==> src/rtl/pixel_buffer_if.sv <==
// Paint/clear/read bus for pixel_buffer.
// Master drives requests and read addresses; slave returns data and busy.
interface pixel_buffer_if #(
  parameter int CW = 3,
  parameter int AW = 8
);
  logic          brush;
  logic          ready;
  logic          bigBrush;
  logic [AW-1:0] wx;
  logic [AW-1:0] wy;
  logic [CW-1:0] newColor;
  logic          clear;
  logic [CW-1:0] clearColor;
  logic [AW-1:0] rx;
  logic [AW-1:0] ry;
  logic [CW-1:0] colorCode;
  logic          busy;

  modport master (
    output brush, ready, bigBrush,
    output wx, wy, newColor,
    output clear, clearColor,
    output rx, ry,
    input  colorCode, busy
  );

  modport slave (
    input  brush, ready, bigBrush,
    input  wx, wy, newColor,
    input  clear, clearColor,
    input  rx, ry,
    output colorCode, busy
  );
endinterface

==> src/rtl/pixel_buffer.sv <==
// ROWS x COLS colour buffer with 1x1/2x2 brush,
// raster clear and a registered read port.
module pixel_buffer #(
  parameter int COLS = 8,
  parameter int ROWS = 8,
  parameter int CW   = 3,
  parameter int AW   = 8
) (
  input logic           clk,
  input logic           reset,
  pixel_buffer_if.slave bus
);
  localparam int CB = (COLS > 1) ? $clog2(COLS) : 1;
  localparam int RB = (ROWS > 1) ? $clog2(ROWS) : 1;

  localparam logic [AW:0] CLIM = (AW+1)'(COLS);
  localparam logic [AW:0] RLIM = (AW+1)'(ROWS);

  localparam logic [1:0] IDLE  = 2'd0;
  localparam logic [1:0] PAINT = 2'd1;
  localparam logic [1:0] CLEAR = 2'd2;

  logic [1:0]    state;
  logic [CW-1:0] mem [ROWS][COLS];

  logic [AW-1:0] px, py;
  logic [CW-1:0] pc, cc;
  logic [1:0]    step;
  logic [CB-1:0] ccol;
  logic [RB-1:0] crow;

  logic          idle;
  logic          acc_clr;
  logic          acc_pnt;
  logic          rd_ok;
  logic          last;
  logic          we;
  logic          hit;
  logic [AW:0]   wc, wr;
  logic [CW-1:0] wd;

  assign idle    = (state == IDLE);
  assign acc_clr = idle & bus.clear;
  assign acc_pnt = idle & ~bus.clear
                 & bus.brush & bus.ready;
  assign bus.busy = ~idle;

  assign rd_ok = ({1'b0, bus.rx} < CLIM)
              && ({1'b0, bus.ry} < RLIM);

  assign last = (crow == RB'(ROWS-1))
             && (ccol == CB'(COLS-1));

  // step[0] selects the +1 column, step[1] the +1 row
  always_comb begin
    we = 1'b0;
    wc = {1'b0, bus.wx};
    wr = {1'b0, bus.wy};
    wd = bus.newColor;
    unique case (1'b1)
      acc_clr: begin
        we = 1'b1;
        wc = '0;
        wr = '0;
        wd = bus.clearColor;
      end
      acc_pnt: we = 1'b1;
      state == PAINT: begin
        we = 1'b1;
        wc = {1'b0, px} + (AW+1)'(step[0]);
        wr = {1'b0, py} + (AW+1)'(step[1]);
        wd = pc;
      end
      state == CLEAR: begin
        we = 1'b1;
        wc = (AW+1)'(ccol);
        wr = (AW+1)'(crow);
        wd = cc;
      end
      default: ;
    endcase
  end

  assign hit = we && (wc < CLIM) && (wr < RLIM);

  always_ff @(posedge clk or posedge reset) begin
    if (reset) begin
      state         <= IDLE;
      bus.colorCode <= '0;
      px            <= '0;
      py            <= '0;
      pc            <= '0;
      cc            <= '0;
      step          <= '0;
      ccol          <= '0;
      crow          <= '0;
      for (int r = 0; r < ROWS; r++)
        for (int c = 0; c < COLS; c++)
          mem[r][c] <= '0;
    end else begin
      bus.colorCode <= rd_ok
        ? mem[bus.ry[RB-1:0]][bus.rx[CB-1:0]]
        : '0;
      if (hit)
        mem[wr[RB-1:0]][wc[CB-1:0]] <= wd;
      unique case (1'b1)
        acc_clr: begin
          state <= CLEAR;
          cc    <= bus.clearColor;
          ccol  <= CB'(1);
          crow  <= '0;
        end
        acc_pnt: begin
          if (bus.bigBrush)
            state <= PAINT;
          px   <= bus.wx;
          py   <= bus.wy;
          pc   <= bus.newColor;
          step <= 2'd1;
        end
        state == PAINT: begin
          step <= step + 2'd1;
          if (step == 2'd3)
            state <= IDLE;
        end
        state == CLEAR: begin
          if (last)
            state <= IDLE;
          if (ccol == CB'(COLS-1)) begin
            ccol <= '0;
            crow <= crow + RB'(1);
          end else begin
            ccol <= ccol + CB'(1);
          end
        end
        default: ;
      endcase
    end
  end
endmodule

==> src/flat_wrapper.sv <==
// flat-port wrapper written by rule: the top's interface ports become plain ports
module pixel_buffer_flat 
#(
  parameter int COLS = 8,
  parameter int ROWS = 8,
  parameter int CW   = 3,
  parameter int AW   = 8
)
  (clk, reset, bus_brush, bus_ready, bus_bigBrush, bus_wx, bus_wy, bus_newColor, bus_clear, bus_clearColor, bus_rx, bus_ry, bus_colorCode, bus_busy);
  pixel_buffer_if #(.CW(CW), .AW(AW)) bus_i ();
  input logic clk;
  input logic reset;
  input wire logic [$bits(bus_i.brush)-1:0] bus_brush;
  input wire logic [$bits(bus_i.ready)-1:0] bus_ready;
  input wire logic [$bits(bus_i.bigBrush)-1:0] bus_bigBrush;
  input wire logic [$bits(bus_i.wx)-1:0] bus_wx;
  input wire logic [$bits(bus_i.wy)-1:0] bus_wy;
  input wire logic [$bits(bus_i.newColor)-1:0] bus_newColor;
  input wire logic [$bits(bus_i.clear)-1:0] bus_clear;
  input wire logic [$bits(bus_i.clearColor)-1:0] bus_clearColor;
  input wire logic [$bits(bus_i.rx)-1:0] bus_rx;
  input wire logic [$bits(bus_i.ry)-1:0] bus_ry;
  output wire logic [$bits(bus_i.colorCode)-1:0] bus_colorCode;
  output wire logic [$bits(bus_i.busy)-1:0] bus_busy;
  assign bus_i.brush = bus_brush;
  assign bus_i.ready = bus_ready;
  assign bus_i.bigBrush = bus_bigBrush;
  assign bus_i.wx = bus_wx;
  assign bus_i.wy = bus_wy;
  assign bus_i.newColor = bus_newColor;
  assign bus_i.clear = bus_clear;
  assign bus_i.clearColor = bus_clearColor;
  assign bus_i.rx = bus_rx;
  assign bus_i.ry = bus_ry;
  assign bus_colorCode = bus_i.colorCode;
  assign bus_busy = bus_i.busy;
  pixel_buffer #(.COLS(COLS), .ROWS(ROWS), .CW(CW), .AW(AW)) u_core (.clk(clk), .reset(reset), .bus(bus_i));
endmodule
==> config.mk <==
export PLATFORM = asap7
export DESIGN_NAME = pixel_buffer_flat
export DESIGN_NICKNAME = d
export VERILOG_FILES = /design/src/rtl/pixel_buffer_if.sv /design/src/rtl/pixel_buffer.sv /design/src/flat_wrapper.sv
export SDC_FILE = /design/constraint.sdc
export NUM_CORES = 1
export LEC_CHECK = 0
export BUFFER_PORTS_ARGS = -buffer_cell BUFx4_ASAP7_75t_R
export CORE_AREA = 1 1 23.7 23.9
export CORNER = TC
export CTS_CLUSTER_SIZE = 16
export DETAILED_ROUTE_END_ITERATION = 6
export DIE_AREA = 0 0 24.7 24.9
export SETUP_SLACK_MARGIN = 10.0
export SLEW_MARGIN = 10
export SYNTH_ARGS = -nofsm -noshare
export SYNTH_HDL_FRONTEND = slang
export SYNTH_SLANG_ARGS = --single-unit
==> constraint.sdc <==
# times in ps, capacitances in fF
create_clock -name clk -period 760 [get_ports clk]
set_input_delay 152 -clock clk [delete_from_list [all_inputs] [get_ports clk]]
set_output_delay 152 -clock clk [all_outputs]
set_load 2 [all_outputs]
==> key figures, run 1 <==
Run status
  – Outcome: finished with violations
  – Failing checks: max-slew violations

Timing
  – Relative slew slack: -0.0974
  – Worst-Margin Slew: 351 ps
  – Setup WS post-layout: 189 ps
  – Fin Hold WS: 57.2 ps
  – Final setup viols: 0
  – Unrepaired setup endpoints after global routing: false
  – Worst Skew: 9.11 ps
  – Tmin final: 571 ps
  – Final setup TNS: 0 ps
  – Tcrit/Tclk final: 0.751
  – Final Max Tran Viols: 50
  – Max frequency: 1750 MHz
  – Final Hold Viols: 0

Cells and area
  – Area growth from synthesis to layout: 7.73%
  – Finished Core Util: 0.427
  – Final Cell Area: 219 sq um
  – Most frequent cells in the layout: DFFASRHQNx1 (227), TIEHIx1 (227), AND4x1 (200)
  – Layout Cells excl Fill: 1733
  – Fill cell count: 2520
  – Proportion of layout cells with a drive suffix above 1: 0.183
  – Total Nets Final: 1609
  – N_diodes: 0

Placed design
  – Placed cells: 1713
  – Buffers on Ports: 47
  – HPWL Detailed: 3.00 mm
  – GPL Wtd Cong: 0.561
  – Worst slack at placement: 205 ps
  – Post-place instance area: 213 sq um

Die
  – I/O Pins: 48
  – Chip Width: 24.7 microns
  – DIE AREA: 615 sq um
  – Core area: 513 sq um
  – Die height: 24.9 microns
  – Initial Utilization: 0.396
  – Rows: 84

Worst setup path
  – Critical path class: reg2reg
  – Reg-to-Reg Start: u_core.state[0]$_DFFE_PP0P_
  – Crit path max-delay family: simple AND/OR/NAND/NOR gates
  – Required time of the critical path: 836 ps
  – Worst R2R Setup Slack: 189 ps
  – Beginning of the critical path: u_core.state[0]$_DFFE_PP0P_
  – Crit end category: flip-flop
  – Slowest CP cell: DFFASRHQNx1
  – Worst path cell trace: INVx1 -> AND2x2 -> AO221x1 -> AND3x1 -> BUFx6f -> AND4x1 -> AOI21x1
  – Arrival @ worst endpoint: 647 ps
  – R2r endpoint: u_core.mem[101]$_DFFE_PP0P_
  – Buf/Inv on CP: 2
  – Worst setup SP type: flip-flop
  – Worst Path Max Fanout: 108
  – R2R cell count: 7
  – Max stage delay on crit path: 121 ps

Synth
  – Seq/Total Area, Yosys: 0.423
  – Gate Count Post-Synth: 1394
  – Adder-Cell Fraction of Synth Area: 0
  – Synth top area share: 0.423
  – Simple-Gate Fraction of Synth Area: 0.258
  – Cell area after synthesis: 203 sq um
  – Flops & latches, synth: 227
  – Synth area leaders: DFFASRHQNx1 (42%), AOI21x1 (11%), AND4x1 (10%), OA211x2 (5.8%), NAND2x1 (5.4%)
  – Xor/xnor share of the synthesized area: 0.00395
  – Largest family of logic cells by synthesized area: simple AND/OR/NAND/NOR gates
  – Cell taking the most area after synthesis: DFFASRHQNx1
  – Synth Warn #: 1
  – Syn_area_per_cell: 0.146 sq um
  – Complex-gate fraction of the synthesized area: 0.230
  – Synth cell types: 40

Clock tree
  – H-tree levels: 1
  – Post-CTS Setup Repair Bufs: 0
  – CTS clk-pin slew, worst paths: 17 ps
  – Clk buf depth: 3
  – Num CTS Buffers: 18
  – CTS tree: done
  – # clock sinks: 227
  – Hold buffer count at cts: 0
  – Cts repair resizes: 0
  – Clk root buf: BUFx8
  – Worst skew pair latency: 88 ps

Routing
  – Initial DRC Count: 475
  – Final WL: 4.82 mm
  – Avg WL per Cell: 2.78 microns
  – Total number of vias: 14709
  – ANT nets after route: 0
  – Detailed-router iteration count before antenna repair: 4
  – WL M4: 433 microns
  – Routed wl M3: 2.39 mm
  – M2 WL: 1.93 mm
  – DRC errors left: 0
  – DR vias/cell: 8.49

Power and ir drop
  – LEAKAGE: 155 nW
  – Power Total: 1.71 mW
  – Worst vdd rail ir drop: 3.68 mV
  – Power density cells: 7820 nW/um^2

Global routing
  – Vias in the first global route: 12655
  – Largest net degree at the start of global routing: 136
  – Grt total ovfl: 0
  – First-pass GRT wire length: 7.31 mm
  – Total GRT Usage: 0.0925

Min path
  – Hold EP: u_core.mem[83]$_DFFE_PP0P_
  – Hold Startpoint: u_core.mem[83]$_DFFE_PP0P_
  – Worst hold path class: reg2reg
  – WHS Path Cells: 1

Job
  – Max cap viols: 0
-- registers in the layout, indices dropped and copies added, names as in the netlist --
name / count
u_core.pc: 3
u_core.bus.colorCode: 3
u_core.py: 8
u_core.px: 8
u_core.mem: 192
u_core.cc: 3
u_core.step: 2
u_core.crow: 3
u_core.state: 2
u_core.ccol: 3
-- kinds of logic after synthesis --
group	after synthesis
other cells	1
buf+inv	259
xor+xnor	5
simple gates	502
flops	227
compound gates	400
-- routing by layer --
metal | global-route usage | part of all wire
M7 | 0 | 0
M6 | 0 | 0
M5 | 0.0108 | 0.014
M4 | 0.0158 | 0.090
M3 | 0.190 | 0.50
M2 | 0.234 | 0.40
-- synth_stat cells, drive strengths merged --
library cell	n
AND2	7
AND3	13
AND4	204
AND5	3
AO21	35
AO211	1
AO221	8
AO31	3
AO32	3
AOI21	194
AOI22	2
AOI221	4
BUF	140
DFFASRHQN	227
INV	119
NAND2	128
NAND3	24
NOR2	6
NOR3	2
OA21	35
OA211	101
OA22	3
OA221	1
OA31	2
OAI21	8
OR2	9
OR3	91
OR4	15
TIEHI	1
XNOR2	2
XOR2	3
-- worst max-delay path by stage --
stage | endpoint | depth (start not counted)
6_report | u_core.mem[101]$_DFFE_PP0P_ | 7
5_1_grt | u_core.mem[151]$_DFFE_PP0P_ | 7
4_1_cts | u_core.mem[152]$_DFFE_PP0P_ | 7
3_5_place_dp | u_core.mem[152]$_DFFE_PP0P_ | 7
3_3_place_gp | u_core.mem[108]$_DFFE_PP0P_ | 7
2_1_floorplan | u_core.bus.colorCode[0]$_DFF_PP0_ | 1
-- cell type report --
type                            count  area (sq um)  area share
Tap cell                          168          4.90      0.0224
Multi-Input combinational cell    907          99.9       0.456
Timing Repair Buffer               65          6.84      0.0312
Sequential cell                   227          86.1       0.393
Inverter                          119          5.28      0.0241
Clock buffer                       19          5.66      0.0258
Clock inverter                      1         0.350     0.00160
Tie cell                          227          9.93      0.0454
-- power breakdown --
part	switching (mW)	internal, mW	leakage (nW)
logic	0.530	0.236	100
clock network	0.132	0.159	9.16
registers	0.116	0.539	45.0
-- worst register-to-register path, delay by kind of cell (launching register included) --
family | cells | stage delay (ps)
flip-flops | 1 | 121
buffers and inverters | 2 | 126
AO/OA/AOI/OAI | 2 | 48
AND/OR/NAND/NOR | 3 | 263
No activity file was read; power rests on OpenSTA's default activity.
==> run 2: changes to the inputs <==
- clock period: 760 -> 555 ps (I/O delays scaled with it)
==> run 2 against run 1 <==
The flow now finishes without violations. Clock power is 38% higher. Cell count is 0.81% higher. First-iteration DRC count decreased by 23%. Global-route usage hardly changed. Sequential cell count is the same. Via count is 0.36% higher. Sequential share of layout area is 0.38 points lower. Combinational power rose by 42%. Clock-buffer cell count grew 1. Die area unchanged. Sequential power is 36% higher. Routed wire length rose by 0.48%. Critical path type unchanged. Largest cell class unchanged.
==> key figures, run 2 (synthesized netlist as in run 1, its figures left out) <==
Clock tree
  – Clk buf depth: 3
  – Worst skew pair latency: 88 ps
  – CTS clk-pin slew, worst paths: 13 ps
  – Hold buffer count at cts: 0
  – Num CTS Buffers: 18
  – CTS tree: done
  – # clock sinks: 227
  – Clk root buf: BUFx8
  – H-tree levels: 1
  – Post-CTS Setup Repair Bufs: 0
  – Cts repair resizes: 0

Die
  – Initial Utilization: 0.396
  – DIE AREA: 615 sq um
  – Rows: 84
  – I/O Pins: 48
  – Core area: 513 sq um
  – Chip Width: 24.7 microns
  – Die height: 24.9 microns

Timing
  – Setup WS post-layout: 78.9 ps
  – Worst Skew: 9.09 ps
  – Final Hold Viols: 0
  – Relative slew slack: 0.191
  – Tcrit/Tclk final: 0.858
  – Tmin final: 476 ps
  – Final Max Tran Viols: 0
  – Unrepaired setup endpoints after global routing: false
  – Max frequency: 2100 MHz
  – Worst-Margin Slew: 259 ps
  – Fin Hold WS: 55.0 ps
  – Final setup TNS: 0 ps
  – Final setup viols: 0

Routing
  – ANT nets after route: 0
  – Total number of vias: 14762
  – Routed wl M3: 2.43 mm
  – Final WL: 4.84 mm
  – Initial DRC Count: 368
  – DRC errors left: 0
  – WL M4: 473 microns
  – Detailed-router iteration count before antenna repair: 4
  – M2 WL: 1.88 mm
  – Avg WL per Cell: 2.77 microns
  – DR vias/cell: 8.45

Placed design
  – HPWL Detailed: 3.09 mm
  – GPL Wtd Cong: 0.555
  – Worst slack at placement: 92.4 ps
  – Placed cells: 1726
  – Buffers on Ports: 47

Cells and area
  – Layout Cells excl Fill: 1747
  – N_diodes: 0
  – Area growth from synthesis to layout: 8.78%
  – Reg with most FFs: u_core.mem
  – Top flop regs: u_core.mem x192, u_core.px x8, u_core.py x8
  – Total Nets Final: 1622
  – Most frequent cells in the layout: DFFASRHQNx1 (227), TIEHIx1 (227), AND4x1 (200)
  – Fill cell count: 2578
  – Largest register FFs: 192
  – Proportion of layout cells with a drive suffix above 1: 0.190

Global routing
  – Vias in the first global route: 12706
  – First-pass GRT wire length: 7.33 mm
  – Grt total ovfl: 0
  – Largest net degree at the start of global routing: 109
  – Total GRT Usage: 0.0930

Power and ir drop
  – LEAKAGE: 158 nW
  – Power density cells: 10800 nW/um^2
  – Worst vdd rail ir drop: 4.57 mV

Worst setup path
  – CP Depth: 7
  – Arrival @ worst endpoint: 554 ps
  – Crit end category: flip-flop
  – Max stage delay on crit path: 93 ps
  – Buf/Inv on CP: 1
  – Slowest CP cell: DFFASRHQNx1
  – Worst setup SP type: flip-flop
  – Worst path cell trace: NAND2x2 -> OAI21x1 -> AO221x1 -> AND3x1 -> BUFx24 -> AND4x1 -> AOI21x1
  – R2R cell count: 7
  – Required time of the critical path: 633 ps
  – Worst Path Max Fanout: 108
  – Crit path max-delay family: simple AND/OR/NAND/NOR gates
  – Critical path class: reg2reg

Min path
  – Worst hold path class: in2reg
  – WHS Path Cells: 2

Run status
  – Outcome: finished clean

Job
  – Max cap viols: 0
-- run 2: cell types whose count changed in the layout (fill, tap and decap cells not counted) --
cell    previous run  this run
BUFx2              0         1
BUFx6f             4        16
BUFx3             12        13
BUFx24             0         1
BUFx10             2         1
-- run 2: path summary, 6_finish.rpt --
kind | startpoint | end | slack [ps]
setup / recovery | u_core.state[0]$_DFFE_PP0P_ | u_core.mem[125]$_DFFE_PP0P_ | 79
hold / removal | bus_wx[3] | u_core.px[3]$_DFFE_PP0P_ | 55
setup reg to reg | u_core.state[0]$_DFFE_PP0P_ | u_core.mem[125]$_DFFE_PP0P_ | 79
hold reg to reg | u_core.mem[75]$_DFFE_PP0P_ | u_core.mem[75]$_DFFE_PP0P_ | 57
max in group asynchronous | reset | u_core.mem[73]$_DFFE_PP0P_ | 355
min in group asynchronous | reset | u_core.mem[13]$_DFFE_PP0P_ | 57
-- run 2: report_power, final --
part	leakage (nW)	switching, mW	internal (mW)
logic	104	0.734	0.355
registers	45.0	0.154	0.738
clock network	9.23	0.181	0.219
-- run 2: worst reg2reg max path: stages (launching register included) --
cell,delay (ps)
DFFASRHQNx1,93
NAND2x2,30
OAI21x1,67
AO221x1,51
AND3x1,34
BUFx24,33
AND4x1,148
AOI21x1,11
-- run 2: cell type report --
| type | instances | area, sq um | share of cell area |
|---|---|---|---|
| Tie cell | 227 | 9.93 | 0.0449 |
| Inverter | 119 | 5.28 | 0.0239 |
| Sequential cell | 227 | 86.1 | 0.389 |
| Timing Repair Buffer | 78 | 8.91 | 0.0403 |
| Tap cell | 168 | 4.90 | 0.0222 |
| Multi-Input combinational cell | 907 | 99.9 | 0.452 |
| Clock buffer | 20 | 5.73 | 0.0259 |
| Clock inverter | 1 | 0.350 | 0.00158 |
-- run 2: routing by layer --
| metal | GRT usage | vias up | part of all wire |
|---|---|---|---|
| M7 | 0 | - | 0 |
| M6 | 0 | 0 | 0 |
| M5 | 0.0114 | 0 | 0.012 |
| M4 | 0.0166 | 54 | 0.098 |
| M3 | 0.194 | 892 | 0.50 |
| M2 | 0.230 | 8654 | 0.39 |
| M1 | - | 5162 | - |
-- run 2: per-stage QoR --
step	area, sq um	power [mW]	utilization
5_1_grt	221	2.46	0.431
3_3_place_gp	215	1.98	0.419
6_report	221	2.38	0.431
2_1_floorplan	213	1.89	-
3_5_place_dp	215	1.98	0.419
4_1_cts	221	2.38	0.431
==> run 3: changes to the inputs <==
- clock period: 555 -> 480 ps (I/O delays scaled with it)
==> run 3 against run 2 <==
Clock-buffer cell count decreased by 1. Combinational power rose by 17%. Non-clock buffer count grew 8. Critical path depth increased by 1. Sequential cell count is the same. Routed wire length is 2.2% lower. Global-route usage decreased by 0.13 points.
==> key figures, run 3 (synthesized netlist as in run 1, its figures left out) <==
Timing
  – Tcrit/Tclk final: 0.938
  – Final setup viols: 0
  – Unrepaired setup endpoints after global routing: false
  – Final Max Tran Viols: 0
  – Max frequency: 2220 MHz
  – Worst Skew: 8.79 ps
  – Final Hold Viols: 0
  – Tmin final: 450 ps
  – Final setup TNS: 0 ps
  – Worst-Margin Slew: 228 ps
  – Setup WS post-layout: 29.7 ps
  – Fin Hold WS: 37.6 ps
  – Relative slew slack: 0.287

Clock tree
  – Hold buffer count at cts: 0
  – Clk buf depth: 3
  – H-tree levels: 1
  – CTS tree: done
  – Cts repair resizes: 0
  – Clk root buf: BUFx8
  – CTS clk-pin slew, worst paths: 15 ps
  – Num CTS Buffers: 18
  – Post-CTS Setup Repair Bufs: 0
  – Worst skew pair latency: 88 ps
  – # clock sinks: 227

Cells and area
  – FF/Latch Area: 86.1 sq um
  – Reg with most FFs: u_core.mem
  – Top flop regs: u_core.mem x192, u_core.px x8, u_core.py x8
  – Most frequent cells in the layout: DFFASRHQNx1 (227), TIEHIx1 (227), AND4x1 (200)
  – Area growth from synthesis to layout: 9.44%
  – Proportion of layout cells with a drive suffix above 1: 0.194
  – Fill cell count: 2524
  – Largest register FFs: 192
  – Total Nets Final: 1630
  – N_diodes: 0
  – Footprint of the multi-input gates: 99.9 sq um

Routing
  – Initial DRC Count: 510
  – DR vias/cell: 8.24
  – Total number of vias: 14459
  – Avg WL per Cell: 2.70 microns
  – Detailed-router iteration count before antenna repair: 4
  – ANT nets after route: 0
  – Final WL: 4.74 mm
  – DRC errors left: 0

Placed design
  – GPL Wtd Cong: 0.581
  – Worst slack at placement: 56.2 ps
  – HPWL Detailed: 3.08 mm
  – Buffers on Ports: 47

Worst setup path
  – R2R cell count: 8
  – Arrival @ worst endpoint: 526 ps
  – R2r endpoint: u_core.mem[125]$_DFFE_PP0P_
  – Reg-to-Reg Start: u_core.state[0]$_DFFE_PP0P_
  – CP endpoint: u_core.mem[125]$_DFFE_PP0P_
  – Max stage delay on crit path: 63 ps
  – Worst R2R Setup Slack: 30 ps
  – Beginning of the critical path: u_core.state[0]$_DFFE_PP0P_
  – Required time of the critical path: 556 ps
  – Worst Path Max Fanout: 108
  – Worst path cell trace: BUFx3 -> INVx1 -> AND2x2 -> AO221x1 -> AND3x1 -> BUFx24 -> AND4x1 -> AOI21x1
  – Crit end category: flip-flop
  – Critical path class: reg2reg
  – Worst setup SP type: flip-flop
  – Slowest CP cell: AND4x1

Global routing
  – Grt total ovfl: 0
  – Vias in the first global route: 12673
  – Largest net degree at the start of global routing: 109
  – Total GRT Usage: 0.0916
  – First-pass GRT wire length: 7.24 mm

Die
  – Die height: 24.9 microns
  – Chip Width: 24.7 microns
  – DIE AREA: 615 sq um
  – Rows: 84
  – Initial Utilization: 0.396
  – I/O Pins: 48
  – Core area: 513 sq um

Power and ir drop
  – Power density cells: 12400 nW/um^2
  – LEAKAGE: 161 nW
  – Worst vdd rail ir drop: 6.58 mV
  – Power Total: 2.77 mW

Job
  – Max cap viols: 0

Run status
  – Outcome: finished clean

Min path
  – Worst hold path class: in2async
==> run 3: changes by cell type in the layout (fill, tap and decap cells not counted) <==
cell    delta
BUFx24     +1
BUFx2      -1
BUFx6f     +2
BUFx10     +2
BUFx3      +3
==> run 3: area by class of cell <==
class	count	area share
Timing Repair Buffer	86	0.0464
Tap cell	168	0.0220
Clock inverter	1	0.00157
Sequential cell	227	0.387
Tie cell	227	0.0446
Clock buffer	19	0.0254
Multi-Input combinational cell	907	0.449
Inverter	119	0.0237
==> run 3: critical path, delay by kind of cell, from the launching register on <==
family	cells	cell delay, ps
AND/OR/NAND/NOR	3	143
buffers and inverters	3	116
flip-flops	1	55
AO/OA/AOI/OAI	2	48
==> run 3: per-layer routing <==
metal	vias to the layer above	routed length, microns	track usage
M7	-	0	0
M6	0	0	0
M5	0	74	0.0138
M4	60	416	0.0126
M3	880	2360	0.186
M2	8343	1880	0.234
M1	5176	-	-
==> run 3: report_power, final <==
part / leakage (nW) / internal (mW) / total, mW / switching (mW)
clock: 9.16 / 0.252 / 0.459 / 0.207
sequential: 45.0 / 0.853 / 1.03 / 0.174
combinational: 107 / 0.433 / 1.28 / 0.849
==> run 3: how the worst min path moves through the flow <==
stage                           startpoint                     endpoint  slack (ps)  cells after the start
6_report                             reset   u_core.mem[63]$_DFFE_PP0P_          38                      2
5_1_grt                  bus_clearColor[1]     u_core.cc[1]$_DFFE_PP0P_          35                      2
4_1_cts                          bus_wx[3]     u_core.px[3]$_DFFE_PP0P_          37                      2
3_5_place_dp   u_core.mem[179]$_DFFE_PP0P_  u_core.mem[179]$_DFFE_PP0P_          58                      1
3_3_place_gp   u_core.mem[173]$_DFFE_PP0P_  u_core.mem[173]$_DFFE_PP0P_          57                      1
2_1_floorplan   u_core.mem[77]$_DFFE_PP0P_   u_core.mem[77]$_DFFE_PP0P_          56                      1
==> run 3: through the flow <==
| stage | util | instances | area, sq um |
|---|---|---|---|
| after floorplan | - | 1620 | 213 |
| after global placement | 0.422 | 1734 | 216 |
| after detailed placement | 0.422 | 1734 | 216 |
| after CTS | 0.433 | 1754 | 222 |
| after global routing | 0.433 | 1754 | 222 |
| final | 0.433 | 1754 | 222 |
